==> config.mk <==
export PLATFORM = asap7
export DESIGN_NAME = alu_iter
export DESIGN_NICKNAME = d
export VERILOG_FILES = /design/src/rtl/alu_iter.sv
export SDC_FILE = /design/constraint.sdc
export NUM_CORES = 1
export LEC_CHECK = 0
export ABC_AREA = 1
export BUFFER_PORTS_ARGS = -buffer_cell BUFx2_ASAP7_75t_R
export CORE_UTILIZATION = 57
export CORNER = WC
export CTS_BUF_LIST = BUFx16f_ASAP7_75t_R
export DETAILED_ROUTE_END_ITERATION = 6
export PLACE_DENSITY = 0.75
export SYNTH_ARGS = -nofsm -noshare
export SYNTH_HDL_FRONTEND = slang
export SYNTH_SLANG_ARGS = --single-unit
==> constraint.sdc <==
# times in ps, capacitances in fF
create_clock -name clk -period 1134 [get_ports clk]
set_input_delay 340.2 -clock clk [delete_from_list [all_inputs] [get_ports clk]]
set_output_delay 340.2 -clock clk [all_outputs]
set_load 10 [all_outputs]
==> src/rtl/alu_iter.sv <==
// Iterative RV32I/RV64I integer ALU: single-cycle arithmetic/logic/CSR-move ops,
// multi-cycle shifts of up to SHIFT_STEP bit positions per cycle, valid/ready on both sides.
module alu_iter #(
    parameter int XLEN       = 32,
    parameter int SHIFT_STEP = 1
) (
    input  logic            clk,
    input  logic            reset_n,
    input  logic            in_valid,
    output logic            in_ready,
    input  logic [6:0]      opcode,
    input  logic [2:0]      funct3,
    input  logic            funct7_5,
    input  logic [XLEN-1:0] a,
    input  logic [XLEN-1:0] b,
    output logic            out_valid,
    input  logic            out_ready,
    output logic [XLEN-1:0] result,
    output logic            illegal
);

    localparam int SAW = $clog2(XLEN);
    // One extra bit so SHIFT_STEP == XLEN is representable
    localparam int CW  = SAW + 1;
    localparam logic [CW-1:0] STEP = CW'(SHIFT_STEP);

    localparam logic [6:0] OPC_LUI    = 7'b0110111;
    localparam logic [6:0] OPC_AUIPC  = 7'b0010111;
    localparam logic [6:0] OPC_JAL    = 7'b1101111;
    localparam logic [6:0] OPC_JALR   = 7'b1100111;
    localparam logic [6:0] OPC_BRANCH = 7'b1100011;
    localparam logic [6:0] OPC_LOAD   = 7'b0000011;
    localparam logic [6:0] OPC_STORE  = 7'b0100011;
    localparam logic [6:0] OPC_OPIMM  = 7'b0010011;
    localparam logic [6:0] OPC_OP     = 7'b0110011;
    localparam logic [6:0] OPC_SYSTEM = 7'b1110011;

    typedef enum logic [1:0] {IDLE = 2'd0, SHIFT = 2'd1, DONE = 2'd2} state_e;
    typedef enum logic [1:0] {SH_SLL = 2'd0, SH_SRL = 2'd1, SH_SRA = 2'd2} shop_e;

    state_e          state_q, state_d;
    shop_e           shop_q, shop_d;
    logic [XLEN-1:0] work_q, work_d;
    logic [CW-1:0]   rem_q, rem_d;
    logic            ill_q, ill_d;

    logic [XLEN-1:0] dec_res_s;
    logic            dec_ill_s;
    logic            dec_shift_s;
    shop_e           dec_shop_s;
    logic [CW-1:0]   shamt_s;
    logic [CW-1:0]   step_s;
    logic [XLEN-1:0] shifted_s;
    logic            accept_s;

    assign in_ready  = (state_q == IDLE) || ((state_q == DONE) && out_ready);
    assign accept_s  = in_valid && in_ready;
    assign out_valid = (state_q == DONE);
    assign result    = work_q;
    assign illegal   = ill_q;
    assign shamt_s   = {1'b0, b[SAW-1:0]};

    // Decode the presented request; shifts report operand A as their zero-distance result
    always_comb begin
        dec_res_s   = {XLEN{1'b0}};
        dec_ill_s   = 1'b0;
        dec_shift_s = 1'b0;
        dec_shop_s  = SH_SLL;
        case (opcode)
            OPC_LUI: dec_res_s = b;
            OPC_AUIPC, OPC_JAL, OPC_JALR, OPC_BRANCH, OPC_LOAD, OPC_STORE:
                dec_res_s = a + b;
            OPC_SYSTEM: begin
                if (funct3 == 3'b001) begin
                    dec_res_s = a;
                end else if (funct3 == 3'b101) begin
                    dec_res_s = b;
                end else begin
                    dec_ill_s = 1'b1;
                end
            end
            OPC_OP, OPC_OPIMM: begin
                case (funct3)
                    3'b000: begin
                        if ((opcode == OPC_OP) && funct7_5) begin
                            dec_res_s = a - b;
                        end else begin
                            dec_res_s = a + b;
                        end
                    end
                    3'b001: begin
                        dec_res_s   = a;
                        dec_shift_s = 1'b1;
                        dec_shop_s  = SH_SLL;
                    end
                    3'b010: dec_res_s = {{(XLEN-1){1'b0}}, ($signed(a) < $signed(b))};
                    3'b011: dec_res_s = {{(XLEN-1){1'b0}}, (a < b)};
                    3'b100: dec_res_s = a ^ b;
                    3'b101: begin
                        dec_res_s   = a;
                        dec_shift_s = 1'b1;
                        dec_shop_s  = funct7_5 ? SH_SRA : SH_SRL;
                    end
                    3'b110: dec_res_s = a | b;
                    3'b111: dec_res_s = a & b;
                    default: dec_ill_s = 1'b1;
                endcase
            end
            default: dec_ill_s = 1'b1;
        endcase
    end

    // One iteration of the shifter: move by min(SHIFT_STEP, remaining)
    always_comb begin
        step_s = (rem_q < STEP) ? rem_q : STEP;
        case (shop_q)
            SH_SLL:  shifted_s = work_q << step_s;
            SH_SRL:  shifted_s = work_q >> step_s;
            SH_SRA:  shifted_s = $signed(work_q) >>> step_s;
            default: shifted_s = work_q;
        endcase
    end

    // Next-state logic; an accept can only happen in IDLE or DONE
    always_comb begin
        state_d = state_q;
        work_d  = work_q;
        rem_d   = rem_q;
        shop_d  = shop_q;
        ill_d   = ill_q;
        if (accept_s) begin
            ill_d  = dec_ill_s;
            rem_d  = {CW{1'b0}};
            shop_d = dec_shop_s;
            if (dec_ill_s) begin
                work_d  = {XLEN{1'b0}};
                state_d = DONE;
            end else if (dec_shift_s && (shamt_s != {CW{1'b0}})) begin
                work_d  = a;
                rem_d   = shamt_s;
                state_d = SHIFT;
            end else begin
                work_d  = dec_res_s;
                state_d = DONE;
            end
        end else begin
            case (state_q)
                IDLE: state_d = IDLE;
                SHIFT: begin
                    work_d = shifted_s;
                    rem_d  = rem_q - step_s;
                    if (rem_q == step_s) begin
                        state_d = DONE;
                    end else begin
                        state_d = SHIFT;
                    end
                end
                DONE: begin
                    if (out_ready) begin
                        state_d = IDLE;
                    end else begin
                        state_d = DONE;
                    end
                end
                default: state_d = IDLE;
            endcase
        end
    end

    // State and datapath registers with synchronous active-low reset
    always_ff @(posedge clk) begin
        if (!reset_n) begin
            state_q <= IDLE;
            work_q  <= {XLEN{1'b0}};
            rem_q   <= {CW{1'b0}};
            shop_q  <= SH_SLL;
            ill_q   <= 1'b0;
        end else begin
            state_q <= state_d;
            work_q  <= work_d;
            rem_q   <= rem_d;
            shop_q  <= shop_d;
            ill_q   <= ill_d;
        end
    end

endmodule

==> asap7_excerpts/config.mk <==
# Some lines of asap7/config.mk
# The design's config.mk overrides what is set with ?=.
export DONT_USE_CELLS          = *x1p*_ASAP7* *xp*_ASAP7*
export DONT_USE_CELLS          += SDF* ICG*
export PLACE_DENSITY ?= 0.60
export MIN_ROUTING_LAYER       ?= M2
export MIN_CLK_ROUTING_LAYER   ?= M4
export MAX_ROUTING_LAYER       ?= M7
==> asap7_excerpts/tech.lef <==
# Some lines of asap7/lef/asap7_tech_1x_201209.lef
LAYER M1
  TYPE ROUTING ;
  DIRECTION VERTICAL ;
  PITCH 0.036 ;
  WIDTH 0.018 ;
END M1
LAYER M2
  TYPE ROUTING ;
  DIRECTION HORIZONTAL ;
  WIDTH 0.018 ;
  PITCH 0.045 0.036 ;
END M2
LAYER M3
  TYPE ROUTING ;
  DIRECTION VERTICAL ;
  PITCH 0.036 ;
  WIDTH 0.018 ;
END M3
LAYER M4
  TYPE ROUTING ;
  DIRECTION HORIZONTAL ;
  PITCH 0.048 ;
  WIDTH 0.024 ;
END M4
LAYER M5
  TYPE ROUTING ;
  DIRECTION VERTICAL ;
  PITCH 0.048 ;
  WIDTH 0.024 ;
END M5
LAYER M6
  TYPE ROUTING ;
  DIRECTION HORIZONTAL ;
  PITCH 0.064 ;
  WIDTH 0.032 ;
END M6
LAYER M7
  TYPE ROUTING ;
  DIRECTION VERTICAL ;
  PITCH 0.064 ;
  WIDTH 0.032 ;
  TYPE ROUTING ;
  DIRECTION VERTICAL ;
END M7
# Some lines of asap7/lef/asap7sc7p5t_28_R_1x_220121a.lef
SITE asap7sc7p5t
  CLASS CORE ;
  SIZE 0.054 BY 0.270 ;
END asap7sc7p5t
==> asap7_excerpts/setRC.tcl <==
# Some lines of asap7/setRC.tcl
# kohm/um and fF/um, for estimates until the routed wires are extracted.
set_layer_rc -layer M2 -resistance 4.62311E-02 -capacitance 1.84542E-01
set_layer_rc -layer M3 -resistance 3.63251E-02 -capacitance 1.53955E-01
set_layer_rc -layer M4 -resistance 2.03083E-02 -capacitance 1.89434E-01
set_layer_rc -layer M5 -resistance 1.93005E-02 -capacitance 1.71593E-01
set_layer_rc -layer M6 -resistance 1.18619E-02 -capacitance 1.76146E-01
set_layer_rc -layer M7 -resistance 1.25311E-02 -capacitance 1.47030E-01
set_wire_rc -signal -resistance 3.23151E-02 -capacitance 1.73323E-01
set_wire_rc -clock -resistance 5.13971E-02 -capacitance 1.44549E-01
==> asap7_excerpts/cells.lib <==
/* Excerpt of the cell library that the flow read, with its values unchanged. It holds, for a
   selection of cell families, the type with the most total area after synthesis of the first run.
   It also covers part of the worst setup path after layout of the first run. Some of that path's
   arcs have their delay table, with only the index points near the path's slews and loads. Of an
   arc's conditions, only those that set its delay on the path are kept. Units and nominal
   conditions, the same in each file, are given once. Other cells, attributes and tables are
   omitted. */
/* asap7/lib/NLDM/asap7sc7p5t_AO_RVT_SS_nldm_211120.lib.gz */
library (asap7sc7p5t_AO_RVT_SS_nldm_211120) {
  delay_model : table_lookup;
  capacitive_load_unit (1,ff);
  leakage_power_unit : "1pW";
  time_unit : "1ps";
  voltage_unit : "1V";
  nom_temperature : 100;
  nom_voltage : 0.63;
  operating_conditions (PVT_0P63V_100C) {
    process : 1;
    temperature : 100;
    voltage : 0.63;
  }
  lu_table_template (delay_template_7x7_x1) {
    variable_1 : input_net_transition;
    variable_2 : total_output_net_capacitance;
  }
  cell (AOI21x1_ASAP7_75t_R) {
    area : 0.11664;
    leakage_power () {
      value : 1808.77;
    }
    pin (Y) {
      direction : output;
      function : "(!A1 * !B) + (!A2 * !B)";
      timing () {
        related_pin : "A2";
        timing_sense : negative_unate;
        timing_type : combinational;
        cell_rise (delay_template_7x7_x1) {
          index_1 ("10, 20");
          index_2 ("0.36, 0.72, 1.44");
          values ( \
            "13.9075, 16.2542, 20.8773", \
            "16.424, 18.8221, 23.4439" \
          );
        }
      }
    }
    pin (A1) {
      direction : input;
      capacitance : 1.02945;
    }
    pin (A2) {
      direction : input;
      capacitance : 0.885352;
    }
    pin (B) {
      direction : input;
      capacitance : 1.06635;
    }
  }
}
/* asap7/lib/NLDM/asap7sc7p5t_OA_RVT_SS_nldm_211120.lib.gz */
library (asap7sc7p5t_OA_RVT_SS_nldm_211120) {
  lu_table_template (delay_template_7x7_x1) {
    variable_1 : input_net_transition;
    variable_2 : total_output_net_capacitance;
  }
  cell (OA211x2_ASAP7_75t_R) {
    area : 0.11664;
    pin (Y) {
      direction : output;
      function : "(A1 * B * C) + (A2 * B * C)";
      timing () {
        related_pin : "B";
        timing_sense : positive_unate;
        timing_type : combinational;
        when : "(A1 * A2 * C)";
        cell_fall (delay_template_7x7_x1) {
          index_1 ("5, 10, 20");
          index_2 ("1.44, 2.88");
          values ( \
            "52.6754, 58.8834", \
            "54.3689, 60.5942", \
            "57.5715, 63.7942" \
          );
        }
      }
    }
    pin (A1) {
      direction : input;
      capacitance : 0.452518;
    }
    pin (A2) {
      direction : input;
      capacitance : 0.481403;
    }
    pin (B) {
      direction : input;
      capacitance : 0.364942;
    }
    pin (C) {
      direction : input;
      capacitance : 0.375156;
    }
  }
  cell (OAI21x1_ASAP7_75t_R) {
    area : 0.11664;
    leakage_power () {
      value : 1909.21;
    }
    pin (Y) {
      direction : output;
      function : "(!A1 * !A2) + (!B)";
    }
    pin (A1) {
      direction : input;
      capacitance : 1.02824;
    }
    pin (A2) {
      direction : input;
      capacitance : 0.874367;
    }
    pin (B) {
      direction : input;
      capacitance : 1.16756;
    }
  }
}
/* asap7/lib/NLDM/asap7sc7p5t_SIMPLE_RVT_SS_nldm_211120.lib.gz */
library (asap7sc7p5t_SIMPLE_RVT_SS_nldm_211120) {
  lu_table_template (delay_template_7x7_x1) {
    variable_1 : input_net_transition;
    variable_2 : total_output_net_capacitance;
  }
  cell (FAx1_ASAP7_75t_R) {
    area : 0.20412;
    pin (CON) {
      direction : output;
      function : "(!A * !B) + (!A * !CI) + (!B * !CI)";
      timing () {
        related_pin : "CI";
        timing_sense : negative_unate;
        timing_type : combinational;
        when : "(A * !B)";
        cell_fall (delay_template_7x7_x1) {
          index_1 ("10, 20, 40");
          index_2 ("0.72, 1.44, 2.88");
          values ( \
            "21.6189, 28.1491, 41.0496", \
            "24.8813, 31.3667, 44.2687", \
            "31.6799, 38.2585, 50.8605" \
          );
        }
      }
    }
    pin (SN) {
      direction : output;
      function : "(A * B * !CI) + (A * !B * CI) + (!A * B * CI) + (!A * !B * !CI)";
    }
    pin (A) {
      direction : input;
      capacitance : 1.68142;
    }
    pin (B) {
      direction : input;
      capacitance : 1.83977;
    }
    pin (CI) {
      direction : input;
      capacitance : 1.3961;
    }
  }
  cell (NAND2x1_ASAP7_75t_R) {
    area : 0.08748;
    leakage_power () {
      value : 1019.9;
    }
    pin (Y) {
      direction : output;
      function : "(!A) + (!B)";
    }
    pin (A) {
      direction : input;
      capacitance : 0.924899;
    }
    pin (B) {
      direction : input;
      capacitance : 0.924444;
    }
  }
  cell (NAND2x2_ASAP7_75t_R) {
    area : 0.1458;
    pin (Y) {
      direction : output;
      function : "(!A) + (!B)";
      timing () {
        related_pin : "A";
        timing_sense : negative_unate;
        timing_type : combinational;
        cell_rise (delay_template_7x7_x1) {
          index_1 ("20, 40, 80");
          index_2 ("1.44, 2.88, 5.76, 11.52");
          values ( \
            "20.1572, 24.9434, 34.3372, 53.0471", \
            "26.9107, 32.4294, 42.0363, 60.6491", \
            "36.1558, 43.7543, 56.1302, 75.4847" \
          );
        }
      }
    }
    pin (A) {
      direction : input;
      capacitance : 1.79122;
    }
    pin (B) {
      direction : input;
      capacitance : 1.91095;
    }
  }
  cell (OR4x1_ASAP7_75t_R) {
    area : 0.10206;
    pin (Y) {
      direction : output;
      function : "(A) + (B) + (C) + (D)";
      timing () {
        related_pin : "D";
        timing_sense : positive_unate;
        timing_type : combinational;
        cell_fall (delay_template_7x7_x1) {
          index_1 ("10, 20, 40, 80");
          index_2 ("0.72, 1.44");
          values ( \
            "57.9101, 64.2198", \
            "59.705, 66.0229", \
            "62.8918, 69.2171", \
            "68.3739, 74.7798" \
          );
        }
      }
    }
    pin (A) {
      direction : input;
      capacitance : 0.553988;
    }
    pin (B) {
      direction : input;
      capacitance : 0.50988;
    }
    pin (C) {
      direction : input;
      capacitance : 0.505853;
    }
    pin (D) {
      direction : input;
      capacitance : 0.524946;
    }
  }
  cell (XOR2x2_ASAP7_75t_R) {
    area : 0.16038;
    pin (Y) {
      direction : output;
      function : "(A * !B) + (!A * B)";
      timing () {
        related_pin : "B";
        timing_sense : negative_unate;
        timing_type : combinational;
        when : "A";
        cell_rise (delay_template_7x7_x1) {
          index_1 ("20, 40, 80, 160");
          index_2 ("5.76, 11.52, 23.04");
          values ( \
            "69.5745, 88.6406, 125.774", \
            "76.2168, 95.2754, 132.416", \
            "86.1243, 105.15, 142.285", \
            "100.182, 119.226, 156.364" \
          );
        }
      }
    }
    pin (A) {
      direction : input;
      capacitance : 0.847255;
    }
    pin (B) {
      direction : input;
      capacitance : 0.901156;
    }
  }
}
# ---- Word level (Yosys, flattened, before mapping)
# Cells that the tools add are included.
dict set report word_totals {
  regBits 43
  out_inout_bits 35
  elab_cells 84
}
dict set report classes {
  addsub 3
  n_lt_le_gt_ge 3
  eq_ne 22
  n_shift 3
  mux 29
  n_bitwise 3
  reduce_logical 16
}
# cell n
set ops {}
lappend ops {{32-bit 2-to-1 mux} 7}
lappend ops {{32-bit case mux with 7 select lines} 1}
lappend ops {{32-bit case mux with 4 select lines} 1}
lappend ops {{32-bit case mux with 3 select lines} 1}
lappend ops {{32-bit less-than comparator} 2}
lappend ops {{32-bit adder} 1}
lappend ops {{32-bit bitwise AND} 1}
lappend ops {{32-bit bitwise OR} 1}
lappend ops {{32-bit by 6-bit << shifter with 32-bit output} 1}
lappend ops {{32-bit by 6-bit >> shifter with 32-bit output} 1}
lappend ops {{32-bit by 6-bit >>> shifter with 32-bit output} 1}
lappend ops {{32-bit subtractor} 1}
lappend ops {{32-bit XOR} 1}
lappend ops {{7-bit == test, second input constant} 4}
lappend ops {{7-bit by 6-bit == test with 1-bit output, second input constant} 3}
lappend ops {{6-bit 2-to-1 mux} 3}
lappend ops {{2-bit 2-to-1 mux} 8}
lappend ops {{7-bit by 5-bit == test with 1-bit output, second input constant} 2}
lappend ops {{3-bit == test, second input constant} 4}
lappend ops {{5-bit 2-to-1 mux} 2}
lappend ops {{9-bit OR reduction} 1}
lappend ops {{7-bit by 2-bit == test with 1-bit output, second input constant} 1}
lappend ops {{3-bit by 2-bit == test with 1-bit output, second input constant} 2}
lappend ops {{6-bit == test} 1}
lappend ops {{other kinds (18)} 28}

# ---- Depth between registers and ports, before layout
# Gate-level depths: netlist of the first run.
dict set report logic_depth {
  depth_word 8
  mapped_depth 18
}

# ---- Worst setup path before layout of the first run
# OpenSTA, ideal clock, no wires.
dict set report synth_path {
  kind {input -> register}
  startpoint {input port a[23]}
  endpoint {register work_q[0] (netlist: result[0])}
  arrival_time_ps 939.8
  required_time_ps 1104.1
  setup_slack_ps 164.4
  path_stages 18
  n_path_buf 1
  cell_sequence {BUFx3 > XOR2x2 > NOR2x1 > NAND2x2 > INVx1 > NAND2x1 > NOR2x1 > OAI21x1 > AO21x1 > AO21x1 > OA21x2 > FAx1 > OR4x1 > OA211x2 > AND3x1 > AOI21x1 > OAI21x1 > AOI21x1}
}
dict set report synth_between {
  elab_chain_len 6
  elab_cells_between_ends 7
  classes_between {order compare: 2; mux: 5}
}
# element line
set synth_rtl {}
lappend synth_rtl {{start: declaration} 14} ;# input logic [XLEN-1:0] a,
lappend synth_rtl {{32-bit less-than comparator (on tied branches)} {96, 97}}
lappend synth_rtl {{32-bit case mux with 7 select lines *} 83} ;# case (funct3)
lappend synth_rtl {{32-bit case mux with 4 select lines *} 69} ;# case (opcode)
lappend synth_rtl {{32-bit 2-to-1 mux *} 138} ;# end else if (dec_shift_s && (shamt_s != {CW{1'b0}})) begin
lappend synth_rtl {{32-bit 2-to-1 mux *} 135} ;# if (dec_ill_s) begin
lappend synth_rtl {{32-bit 2-to-1 mux *} 131} ;# if (accept_s) begin
lappend synth_rtl {{end signal: assignment} 174} ;# work_q <= {XLEN{1'b0}};
lappend synth_rtl {{end signal: assignment} 180} ;# work_q <= work_d;
lappend synth_rtl {{end: declaration} 43} ;# logic [XLEN-1:0] work_q, work_d;
# Mark *: on every way between the ends. The rest lies on a longest branch, timed or not.
# A chain may end at the register's enable or synchronous reset.

# ---- Worst setup path after layout of the first run
# Ends and elaborated chain as after synthesis.

# ---- Cells and area after synthesis of the first run, for the excerpt's cell types
# cell_type n area_um2
set synth_cell_usage {}
lappend synth_cell_usage {OAI21x1 218 25.428}
lappend synth_cell_usage {AOI21x1 206 24.028}
lappend synth_cell_usage {NAND2x1 257 22.482}
lappend synth_cell_usage {XOR2x2 43 6.896}
lappend synth_cell_usage {NAND2x2 28 4.082}
lappend synth_cell_usage {OA211x2 18 2.100}
lappend synth_cell_usage {FAx1 3 0.612}
lappend synth_cell_usage {OR4x1 3 0.306}
lappend synth_cell_usage {{other types (33)} 1065 101.535}
lappend synth_cell_usage {{all cells} 1841 187.470}

# ---- Worst setup path after layout of the first run, arc by arc
# Loads are pin plus wire capacitance. Wire resistance can move a delay away from a plain table lookup.
dict set report layout_path_start {
  kind {input -> register}
  input_arrival_ps 340.2
}
# cell_type pins edges input_wire_delay_ps in_slew_ps fanout load_fF cell_delay_ps
set layout_arcs {}
lappend layout_arcs {BUFx2 {A -> Y} {fall -> fall} 0.0 0.1 7 6.64 40.4}
lappend layout_arcs {XOR2x2 {B -> Y} {fall -> rise} 1.0 42.0 7 10.68 91.7}
lappend layout_arcs {NOR2x1 {B -> Y} {rise -> fall} 2.6 88.4 3 4.33 56.7}
lappend layout_arcs {NAND2x2 {A -> Y} {fall -> rise} 0.9 65.4 4 3.94 43.7}
lappend layout_arcs {INVx1 {A -> Y} {rise -> fall} 0.2 49.9 1 1.03 22.1}
lappend layout_arcs {NAND2x1 {A -> Y} {fall -> rise} 0.1 22.7 2 2.24 31.3}
lappend layout_arcs {NOR2x1 {B -> Y} {rise -> fall} 0.1 43.3 1 1.31 25.6}
lappend layout_arcs {OAI21x1 {B -> Y} {fall -> rise} 0.1 27.4 2 1.95 20.0}
lappend layout_arcs {AO21x1 {A2 -> Y} {rise -> rise} 0.2 46.8 1 1.55 42.0}
lappend layout_arcs {AO21x1 {A1 -> Y} {rise -> rise} 0.3 29.6 1 0.65 29.8}
lappend layout_arcs {OA21x2 {B -> Y} {rise -> rise} 0.0 17.0 1 2.25 37.6}
lappend layout_arcs {FAx1 {CI -> CON} {rise -> fall} 0.4 25.8 1 0.67 26.4}
lappend layout_arcs {OR4x1 {D -> Y} {fall -> fall} 0.0 37.0 1 0.53 60.7}
lappend layout_arcs {OA211x2 {B -> Y} {fall -> fall} 0.0 19.8 1 0.73 54.4}
lappend layout_arcs {AND3x1 {C -> Y} {fall -> fall} 0.1 22.5 1 1.19 31.0}
lappend layout_arcs {AOI21x1 {A1 -> Y} {fall -> rise} 0.1 17.3 1 0.96 19.0}
lappend layout_arcs {OAI21x1 {A2 -> Y} {rise -> fall} 0.1 27.0 1 0.92 17.3}
lappend layout_arcs {AOI21x1 {A2 -> Y} {fall -> rise} 0.0 19.1 1 0.59 17.7}
dict set report layout_path_end {
  arrival_time_ps 1014.0
  required_time_ps 1164.5
  setup_slack_ps 150.5
}

==> summary.md, run 1 <==
| Metric | Value |
|---|---|
| Relative slew slack | `15.63%` |
| Setup TNS | `0 ps` |
| CP startpoint kind | `primary input` |
| Maxcap violations | `0` |
| Cell area power density | `1262 nW/um2` |
| Skew final | `4.347 ps` |
| Vias in the first global route | `14528` |
| Sequential area share after synthesis | `6.688%` |
| Slew Viols, Final | `0` |
| Simple-Gate Fraction of Synth Area | `32.92%` |
| Hold-fix buffers, CTS | `0` |
| Clock-pin transition on the worst setup and hold timing paths | `17 ps` |
| Avg Vias per Cell | `8.345` |
| DRC errors left | `0` |
| Crit Path Max Fanout | `7` |
| Setup ws final | `150.5 ps` |
| Cell breakdown of the critical path | `BUFx2, XOR2x2, NOR2x1, NAND2x2, INVx1, NAND2x1, NOR2x1, OAI21x1, AO21x1, AO21x1, OA21x2, FAx1, OR4x1, OA211x2, AND3x1, AOI21x1, OAI21x1, AOI21x1` |
| # Post-CTS Setup Buffers | `0` |
| CTS sink cnt | `43` |
| Routed WL | `5.365 mm` |
| Async SR Flop Fraction | `0%` |
| Delay-heaviest family, CP | `simple AND/OR/NAND/NOR gates` |
| Internal power | `0.1240 mW` |
| Antenna Nets Post-Route | `0` |
| Hold Crit Depth | `2` |
| Area fraction in compound gates after synthesis | `42.75%` |
| Final nets | `1945` |
| Number of synthesized register bits | `43` |
| Final period util | `86.73%` |
| Final hold slack | `96.01 ps` |
| Die Y-Extent | `20.14 um` |
| Core area | `322.4 um2` |
| Crit. path cell count | `18` |
| Area contributors post-synth | `OAI21x1 (14%), AOI21x1 (13%), NAND2x1 (12%), NOR2x1 (8.0%), DFFHQNx1 (6.7%)` |
| Max frequency | `1.017 GHz` |
| Most frequent cell after synthesis | `NAND2x1` |
| Die width | `20.14 um` |
| Share of layout cells above drive strength 1 | `21.08%` |
| Outcome | `complete, no violations` |
| CP max-delay cell | `XOR2x2` |
| Clock Power Share | `19.9%` |
| Largest family of logic cells by synthesized area | `compound AO/OA/AOI/OAI gates` |
| Global Route Usage Sum | `15.58%` |
| Clk buf depth | `2` |
| Adder-cell share of the synthesized area | `0.6766%` |
| Cts repair resizes | `0` |
| Synth-to-Final Area Change | `3.367%` |
| Pre-Repair DR Iteration Count | `4` |
| List of most frequent post-synthesis cells | `NAND2x1 (257), INVx1 (256), OAI21x1 (218), AOI21x1 (206), NOR2x1 (171)` |
| Slew @ Worst Pin | `270.0 ps` |
| Placer congestion estimate | `0.6914` |
| Gate power share | `64.2%` |
| Leakage power | `2002 nW` |
| CP peak stage delay | `92 ps` |
| Fin cells | `1996` |
| First DRT Iteration DRCs | `423` |
| Avg WL per Cell | `2.688 um` |
| Synth top area share | `13.56%` |
| Synth Area per Inst | `0.1018 um2` |
| Area leader, netlist | `OAI21x1` |
| CP required | `1164 ps` |
| Syn nets | `1923` |
| Switching Power | `0.1185 mW` |
| TritonCTS clock tree | `done` |
| Post-route minimum period | `983.5 ps` |
| Switching portion of total power | `48.48%` |
| Worst hold path type | `reg -> reg` |
| Register share of total power | `15.9%` |
| Mapped Area | `187.5 um2` |
| # IOs | `114` |
| Initial core utilization | `58.15%` |
| PortBufs | `113` |
| Die Area | `405.4 um2` |
| Final setup vio count | `0` |
| Synth Warn # | `1` |
| Top_reg_cell synth | `DFFHQNx1` |
| GR Overflow Total | `0` |
| Root buffer cell | `BUFx16f` |
| Synth cell types | `41` |
| Num CTS Buffers | `5` |
| Max VDD drop | `0.7775 mV` |
| Syn Inst Count | `1841` |
| Cell count after placement | `1988` |
| Xor/xnor share of the synthesized area | `5.646%` |
| Clock Latency Late Sink | `58 ps` |
| Setup crit end kind | `flip-flop` |
| Via count | `16657` |
| Cell row count | `66` |
| RSZ-0062 raised after global routing | `false` |
| Critical path class | `in -> reg` |
| Cells on worst reg2reg path | `8` |
| Fillers | `1861` |
| Buf/Inv on CP | `2` |
| First-pass GRT wire length | `7.983 mm` |
| Data arrival time of the worst path | `1014 ps` |
| Final Hold Fails | `0` |
| Setup WS pre-CTS | `102.4 ps` |
| Number of diodes | `0` |
| Detail Placement HPWL | `4.451 mm` |
| Largest net degree at the start of global routing | `43` |
| Htree depth | `2` |
[path summary, 6_finish.rpt]
check / start / end / slack, ps
max: a[23] / result[0] / 150
min: rem_q[5] / rem_q[5] / 96
max reg2reg: rem_q[4] / result[28] / 528
min reg2reg: rem_q[5] / rem_q[5] / 96
[layer usage]
metal | track usage, % | share of wire (%) | vias up | wire [um]
M7 | 0 | 0 | - | 0
M6 | 0 | 0 | 0 | 0
M5 | 3.020 | 2.9 | 2 | 155
M4 | 5.944 | 18 | 142 | 940
M3 | 31.34 | 48 | 1495 | 2558
M2 | 35.19 | 32 | 8835 | 1711
M1 | - | - | 6183 | -
[placed cells by master (no fill, tap or decap), drive strengths merged, types with 26 or more instances in the layout]
cell type | Yosys | final
AND2 | 44 | 44
AND3 | 52 | 52
AO21 | 120 | 120
AO221 | 34 | 34
AOI21 | 206 | 206
BUF | 115 | 137
DFFHQN | 43 | 43
INV | 265 | 266
NAND2 | 285 | 285
NAND3 | 26 | 26
NOR2 | 191 | 191
OA21 | 54 | 54
OAI21 | 218 | 218
OR3 | 32 | 32
XOR2 | 43 | 43
[final cells by class]
type                    count  area (um2)  area share [%]
repair buffers            130       9.550           4.928
clock inverters             1     0.05832         0.03010
well taps                 132       3.849           1.986
flip-flops and latches     43       12.54           6.471
multi-input cells        1418       153.7           79.32
inverters                 265       11.82           6.102
clock buffers               7       2.245           1.159
[worst register-to-register path, stage delays in order, from the launching register on]
cell and delay (ps):
DFFHQNx1 90, AND5x1 61, NAND2x1 91, BUFx2 143, AND2x2 80, AO221x1 38, OA21x2 36, OAI21x1 19
AOI21x1 19
[stage by stage]
step	utilization, %	total power [mW]	cell area, um2
5_1_grt	60.11	0.2505	193.8
2_1_floorplan	-	0.1737	187.5
3_3_place_gp	59.40	0.1929	191.5
4_1_cts	60.11	0.2426	193.8
3_5_place_dp	59.40	0.1942	191.5
6_report	60.11	0.2445	193.8
[registers in the layout, indices dropped and copies added, names as in the netlist]
register	cells
illegal	1
shop_q	2
result	32
state_q	2
rem_q	6
[cell families (layout without fill, tap and decap cells)]
group,Yosys count,count (layout)
adders and majority gates,8,8
AOI/OAI and AO/OA,697,697
buffers and inverters,380,403
DFF,43,43
and+or+nand+nor,647,647
xor gates and xnor gates,66,66
[power groups by stage]
stage	clock network (mW)	registers (mW)	logic [mW]
floorplan	0	0.0398	0.134
CTS	0.0489	0.0390	0.155
global placement	0	0.0399	0.153
detailed placement	0	0.0399	0.154
finish	0.0487	0.0389	0.157
global route	0.0497	0.0390	0.162
Note: power is estimated with default switching activity, not from simulation.
==> run 2, diff against run 1 <==
--- a/config.mk
+++ b/config.mk
@@ -7,6 +7,7 @@
 export LEC_CHECK = 0
 export ABC_AREA = 1
 export BUFFER_PORTS_ARGS = -buffer_cell BUFx2_ASAP7_75t_R
+export CORE_MARGIN = 1.5
 export CORE_UTILIZATION = 57
 export CORNER = WC
 export CTS_BUF_LIST = BUFx16f_ASAP7_75t_R
==> summary.md, run 2 (synthesis gave the netlist of run 1 again) <==
| Metric | Value |
|---|---|
| M3 Wirelength | `2.557 mm` |
| Synth-to-Final Area Change | `3.173%` |
| Core area | `322.4 um2` |
| First DRT Iteration DRCs | `320` |
| GR Overflow Total | `0` |
| Root buffer cell | `BUFx16f` |
| CTS sink cnt | `43` |
| # IOs | `114` |
| Cts repair resizes | `0` |
| Detail Placement HPWL | `4.566 mm` |
| Vias in the first global route | `14545` |
| Pre-Repair DR Iteration Count | `6` |
| Routed wl M4 | `968 um` |
| Crit Path Max Fanout | `8` |
| Leakage power | `1995 nW` |
| First-pass GRT wire length | `8.109 mm` |
| CP required | `1165 ps` |
| Relative slew slack | `15.07%` |
| Hold-fix buffers, CTS | `0` |
| Number of diodes | `0` |
| Slew Viols, Final | `0` |
| Gate power share | `66.7%` |
| Die Y-Extent | `21.14 um` |
| CP startpoint kind | `primary input` |
| Slew @ Worst Pin | `271.8 ps` |
| Final hold slack | `97.87 ps` |
| Num CTS Buffers | `5` |
| Switching portion of total power | `50.16%` |
| Max frequency | `1.027 GHz` |
| PortBufs | `113` |
| Global Route Usage Sum | `14.25%` |
| DRC errors left | `0` |
| Setup TNS | `0 ps` |
| Final Hold Fails | `0` |
| Cell row count | `66` |
| Setup crit end kind | `flip-flop` |
| Register share of total power | `16.6%` |
| Routed WL | `5.451 mm` |
| Skew final | `4.121 ps` |
| Placer congestion estimate | `0.6712` |
| Final setup vio count | `0` |
| Clk buf depth | `2` |
| Final period util | `85.87%` |
| Most frequent cells in the layout | `NAND2x1 (257), INVx1 (249), OAI21x1 (218)` |
| Share of layout cells above drive strength 1 | `21.13%` |
| Largest net degree at the start of global routing | `57` |
| Clock-pin transition on the worst setup and hold timing paths | `16 ps` |
| Outcome | `complete, no violations` |
| RSZ-0062 raised after global routing | `false` |
| Via count | `16631` |
| Die Area | `446.7 um2` |
| Avg Vias per Cell | `8.328` |
| Critical path class | `in -> reg` |
| Worst hold path type | `reg -> reg` |
| Die width | `21.14 um` |
| Clock Power Share | `16.8%` |
| Final nets | `1946` |
| Cells on worst reg2reg path | `10` |
| Avg WL per Cell | `2.730 um` |
| TritonCTS clock tree | `done` |
| Max VDD drop | `0.7116 mV` |
| Cell area power density | `1216 nW/um2` |
| Maxcap violations | `0` |
| Commonest non-fill, non-tap cell in the layout | `NAND2x1` |
| Hold Crit Depth | `2` |
| Antenna Nets Post-Route | `0` |
| # Post-CTS Setup Buffers | `0` |
| Initial core utilization | `58.15%` |
| Internal power | `0.1152 mW` |
| WL M2 | `1.764 mm` |
| Top sig layer | `M6` |
| Max FFs per register | `32` |
| Clock Latency Late Sink | `58 ps` |
| Switching Power | `0.1180 mW` |
| Data arrival time of the worst path | `1004 ps` |
| Htree depth | `2` |
| Post-route minimum period | `973.8 ps` |
## run 2: cell count changes in the layout (fill, tap and decap cells not counted)
cell	before	now
INVx3	0	1
BUFx5	0	1
BUFx16f	7	5
BUFx2	125	126
BUFx3	5	4
INVx5	0	1
## run 2: metrics by stage
step	total power, mW	worst slack (ps)	cell area [um2]	instances	util (%)
3_3_place_gp	0.1930	111.8	191.6	1989	59.43
6_report	0.2352	160.2	193.4	1997	60.00
2_1_floorplan	0.1737	164.4	187.5	1841	-
5_1_grt	0.2422	141.1	193.4	1997	60.00
4_1_cts	0.2335	170.2	193.4	1997	60.00
3_5_place_dp	0.1943	107.6	191.6	1989	59.43
## run 2: routing by layer
metal  vias to the layer above  global-route usage (%)
M7                           -                       0
M6                           0                       0
M5                           8                   2.619
M4                         160                   6.314
M3                        1428                   28.09
M2                        8850                   32.11
M1                        6185                       -
## run 2: power groups by stage
stage | Sequential, mW | Clock [mW] | Combinational (mW)
4_1_cts | 0.0390 | 0.0398 | 0.155
3_3_place_gp | 0.0399 | 0 | 0.153
6_report | 0.0389 | 0.0395 | 0.157
2_1_floorplan | 0.0398 | 0 | 0.134
5_1_grt | 0.0390 | 0.0409 | 0.162
3_5_place_dp | 0.0399 | 0 | 0.154
## run 2: cell type report
class,instances,area [um2]
repair buffers,131,9.652
inverters,265,11.82
clock inverters,3,0.2333
fillers,1876,128.9
flip-flops and latches,43,12.54
multi-input cells,1418,153.7
well taps,132,3.849
clock buffers,5,1.604
## run 2: final timing paths
kind	to	slack, ps	start
setup / recovery	result[0]	160	a[17]
hold / removal	rem_q[5]	98	rem_q[5]
setup reg to reg	result[2]	430	state_q[1]
hold reg to reg	rem_q[5]	98	rem_q[5]
## run 2: critical path: stages
cell	delay [ps]
BUFx2	39
XOR2x2	95
NOR2x2	44
NAND2x1	47
INVx1	26
NAND2x1	29
NOR2x1	29
OAI21x1	20
AO21x1	42
AO21x1	29
OA21x2	36
FAx1	26
OR4x1	60
OA211x2	53
AND3x1	30
AOI21x1	19
OAI21x1	18
AOI21x1	18
==> run 3, diff against run 2 <==
--- a/config.mk
+++ b/config.mk
@@ -6,13 +6,14 @@
 export NUM_CORES = 1
 export LEC_CHECK = 0
 export ABC_AREA = 1
-export BUFFER_PORTS_ARGS = -buffer_cell BUFx2_ASAP7_75t_R
 export CORE_MARGIN = 1.5
 export CORE_UTILIZATION = 57
 export CORNER = WC
 export CTS_BUF_LIST = BUFx16f_ASAP7_75t_R
 export DETAILED_ROUTE_END_ITERATION = 6
-export PLACE_DENSITY = 0.75
+export DONT_BUFFER_PORTS = 1
+export PLACE_DENSITY = 0.72
+export SLEW_MARGIN = 20
 export SYNTH_ARGS = -nofsm -noshare
 export SYNTH_HDL_FRONTEND = slang
 export SYNTH_SLANG_ARGS = --single-unit
==> summary.md, run 3 (synthesis gave the netlist of run 1 again) <==
| Metric | Value |
|---|---|
| Cell breakdown of the critical path | `XOR2x2, NOR2x2, INVx2, NOR2x1, NAND2x1, NOR2x1, OAI21x1, AO21x1, AO21x1, OA21x2, FAx1, OR4x1, OA211x2, AND3x1, AOI21x1, OAI21x1, AOI21x1` |
| Num CTS Buffers | `5` |
| Cell area power density | `1210 nW/um2` |
| Fillers | `1829` |
| Leakage power | `1865 nW` |
| PortBufs | `0` |
| # IOs | `114` |
| M3 Wirelength | `2.545 mm` |
| WL M2 | `1.715 mm` |
| First-pass GRT wire length | `8.158 mm` |
| Global Route Usage Sum | `14.40%` |
| Slew @ Worst Pin | `246.1 ps` |
| First DRT Iteration DRCs | `291` |
| GR Overflow Total | `0` |
| Core area | `322.4 um2` |
| TritonCTS clock tree | `done` |
| Maxcap violations | `0` |
| Routed wl M4 | `1.062 mm` |
| CP peak stage delay | `89 ps` |
| Relative slew slack | `23.08%` |
| Die width | `21.14 um` |
| Clock-pin transition on the worst setup and hold timing paths | `17 ps` |
| Worst hold path type | `reg -> reg` |
| Most frequent cells in the layout | `NAND2x1 (257), INVx1 (249), OAI21x1 (218)` |
| Placer congestion estimate | `0.6836` |
| Die Area | `446.7 um2` |
| Clk buf depth | `2` |
| Htree depth | `2` |
| Root buffer cell | `BUFx16f` |
| Slew Viols, Final | `0` |
| Die Y-Extent | `21.14 um` |
| Max FFs per register | `32` |
| Commonest non-fill, non-tap cell in the layout | `NAND2x1` |
| Number of diodes | `0` |
| Cts repair resizes | `0` |
| Max VDD drop | `0.6982 mV` |
| Largest net degree at the start of global routing | `43` |
| Detail Placement HPWL | `4.603 mm` |
| Pre-Repair DR Iteration Count | `4` |
| Setup TNS | `0 ps` |
| Share of layout cells above drive strength 1 | `16.09%` |
| CP startpoint kind | `primary input` |
| Cell row count | `66` |
| Crit Path Max Fanout | `9` |
| CP required | `1164 ps` |
| Final Hold Fails | `0` |
| Final setup vio count | `0` |
| Post-route minimum period | `927.5 ps` |
| Avg Vias per Cell | `8.677` |
| Clock Latency Late Sink | `58 ps` |
| # Post-CTS Setup Buffers | `0` |
| Initial core utilization | `58.15%` |
| DRC errors left | `0` |
| Final period util | `81.79%` |
| Max frequency | `1.078 GHz` |
| Top sig layer | `M5` |
| Synth-to-Final Area Change | `-1.073%` |
| Outcome | `complete, no violations` |
| Avg WL per Cell | `2.936 um` |
| Final nets | `1834` |
| Routed WL | `5.534 mm` |
| Final hold slack | `95.22 ps` |
| Data arrival time of the worst path | `958 ps` |
| Hold-fix buffers, CTS | `0` |
| Setup crit end kind | `flip-flop` |
| Skew final | `4.889 ps` |
| CTS sink cnt | `43` |
| Vias in the first global route | `14148` |
| RSZ-0062 raised after global routing | `false` |
| Via count | `16356` |
| Critical path class | `in -> reg` |
| Antenna Nets Post-Route | `0` |
| CP max-delay cell | `XOR2x2` |
run 3: final timing paths:
check | from | to | slack, ps | cells past startpoint
hold / removal | rem_q[5] | rem_q[5] | 95 | 2
hold reg to reg | rem_q[5] | rem_q[5] | 95 | 2
setup reg to reg | state_q[0] | result[25] | 435 | 10
setup / recovery | a[16] | result[0] | 206 | 17
run 3: where the power goes:
| group | switching (mW) | internal (mW) |
|---|---|---|
| combinational | 0.0953 | 0.0487 |
| sequential | 0.000623 | 0.0382 |
| clock | 0.0149 | 0.0247 |
| total | 0.111 | 0.112 |
run 3: area by class of cell:
cell class / count / area (um2) / area share [%]
clock inverters: 3 / 0.2333 / 0.1258
multi-input cells: 1418 / 153.7 / 82.89
well taps: 132 / 3.849 / 2.075
clock buffers: 5 / 1.604 / 0.8648
flip-flops and latches: 43 / 12.54 / 6.761
inverters: 265 / 11.82 / 6.376
repair buffers: 19 / 1.691 / 0.9119
run 3: per-stage QoR:
step           cell area (um2)  power, mW  util, %  std cells  setup WS, ps
6_report                 185.5     0.2244    57.53       1885         206.5
5_1_grt                  185.5     0.2304    57.53       1885         191.8
4_1_cts                  185.5     0.2226    57.53       1885         217.2
3_5_place_dp             183.6     0.1833    56.96       1877         156.6
3_3_place_gp             183.4     0.1821    56.88       1875         163.4
2_1_floorplan            187.5     0.1737        -       1841         164.4
run 3: worst max-delay path, delay by kind of cell:
family                     cells  cell delay [ps]
buffers and inverters          1               20
and+or+nand+nor                6              243
xor gates and xnor gates       1               89
adders and majority gates      1               26
AOI/OAI and AO/OA              8              232
run 3: layer usage:
| layer | up-vias | global-route usage [%] |
|---|---|---|
| M1 | 5962 | - |
| M2 | 8771 | 31.01 |
| M3 | 1481 | 28.09 |
| M4 | 142 | 7.777 |
| M5 | 0 | 3.259 |
| M6 | 0 | 0 |
| M7 | - | 0 |
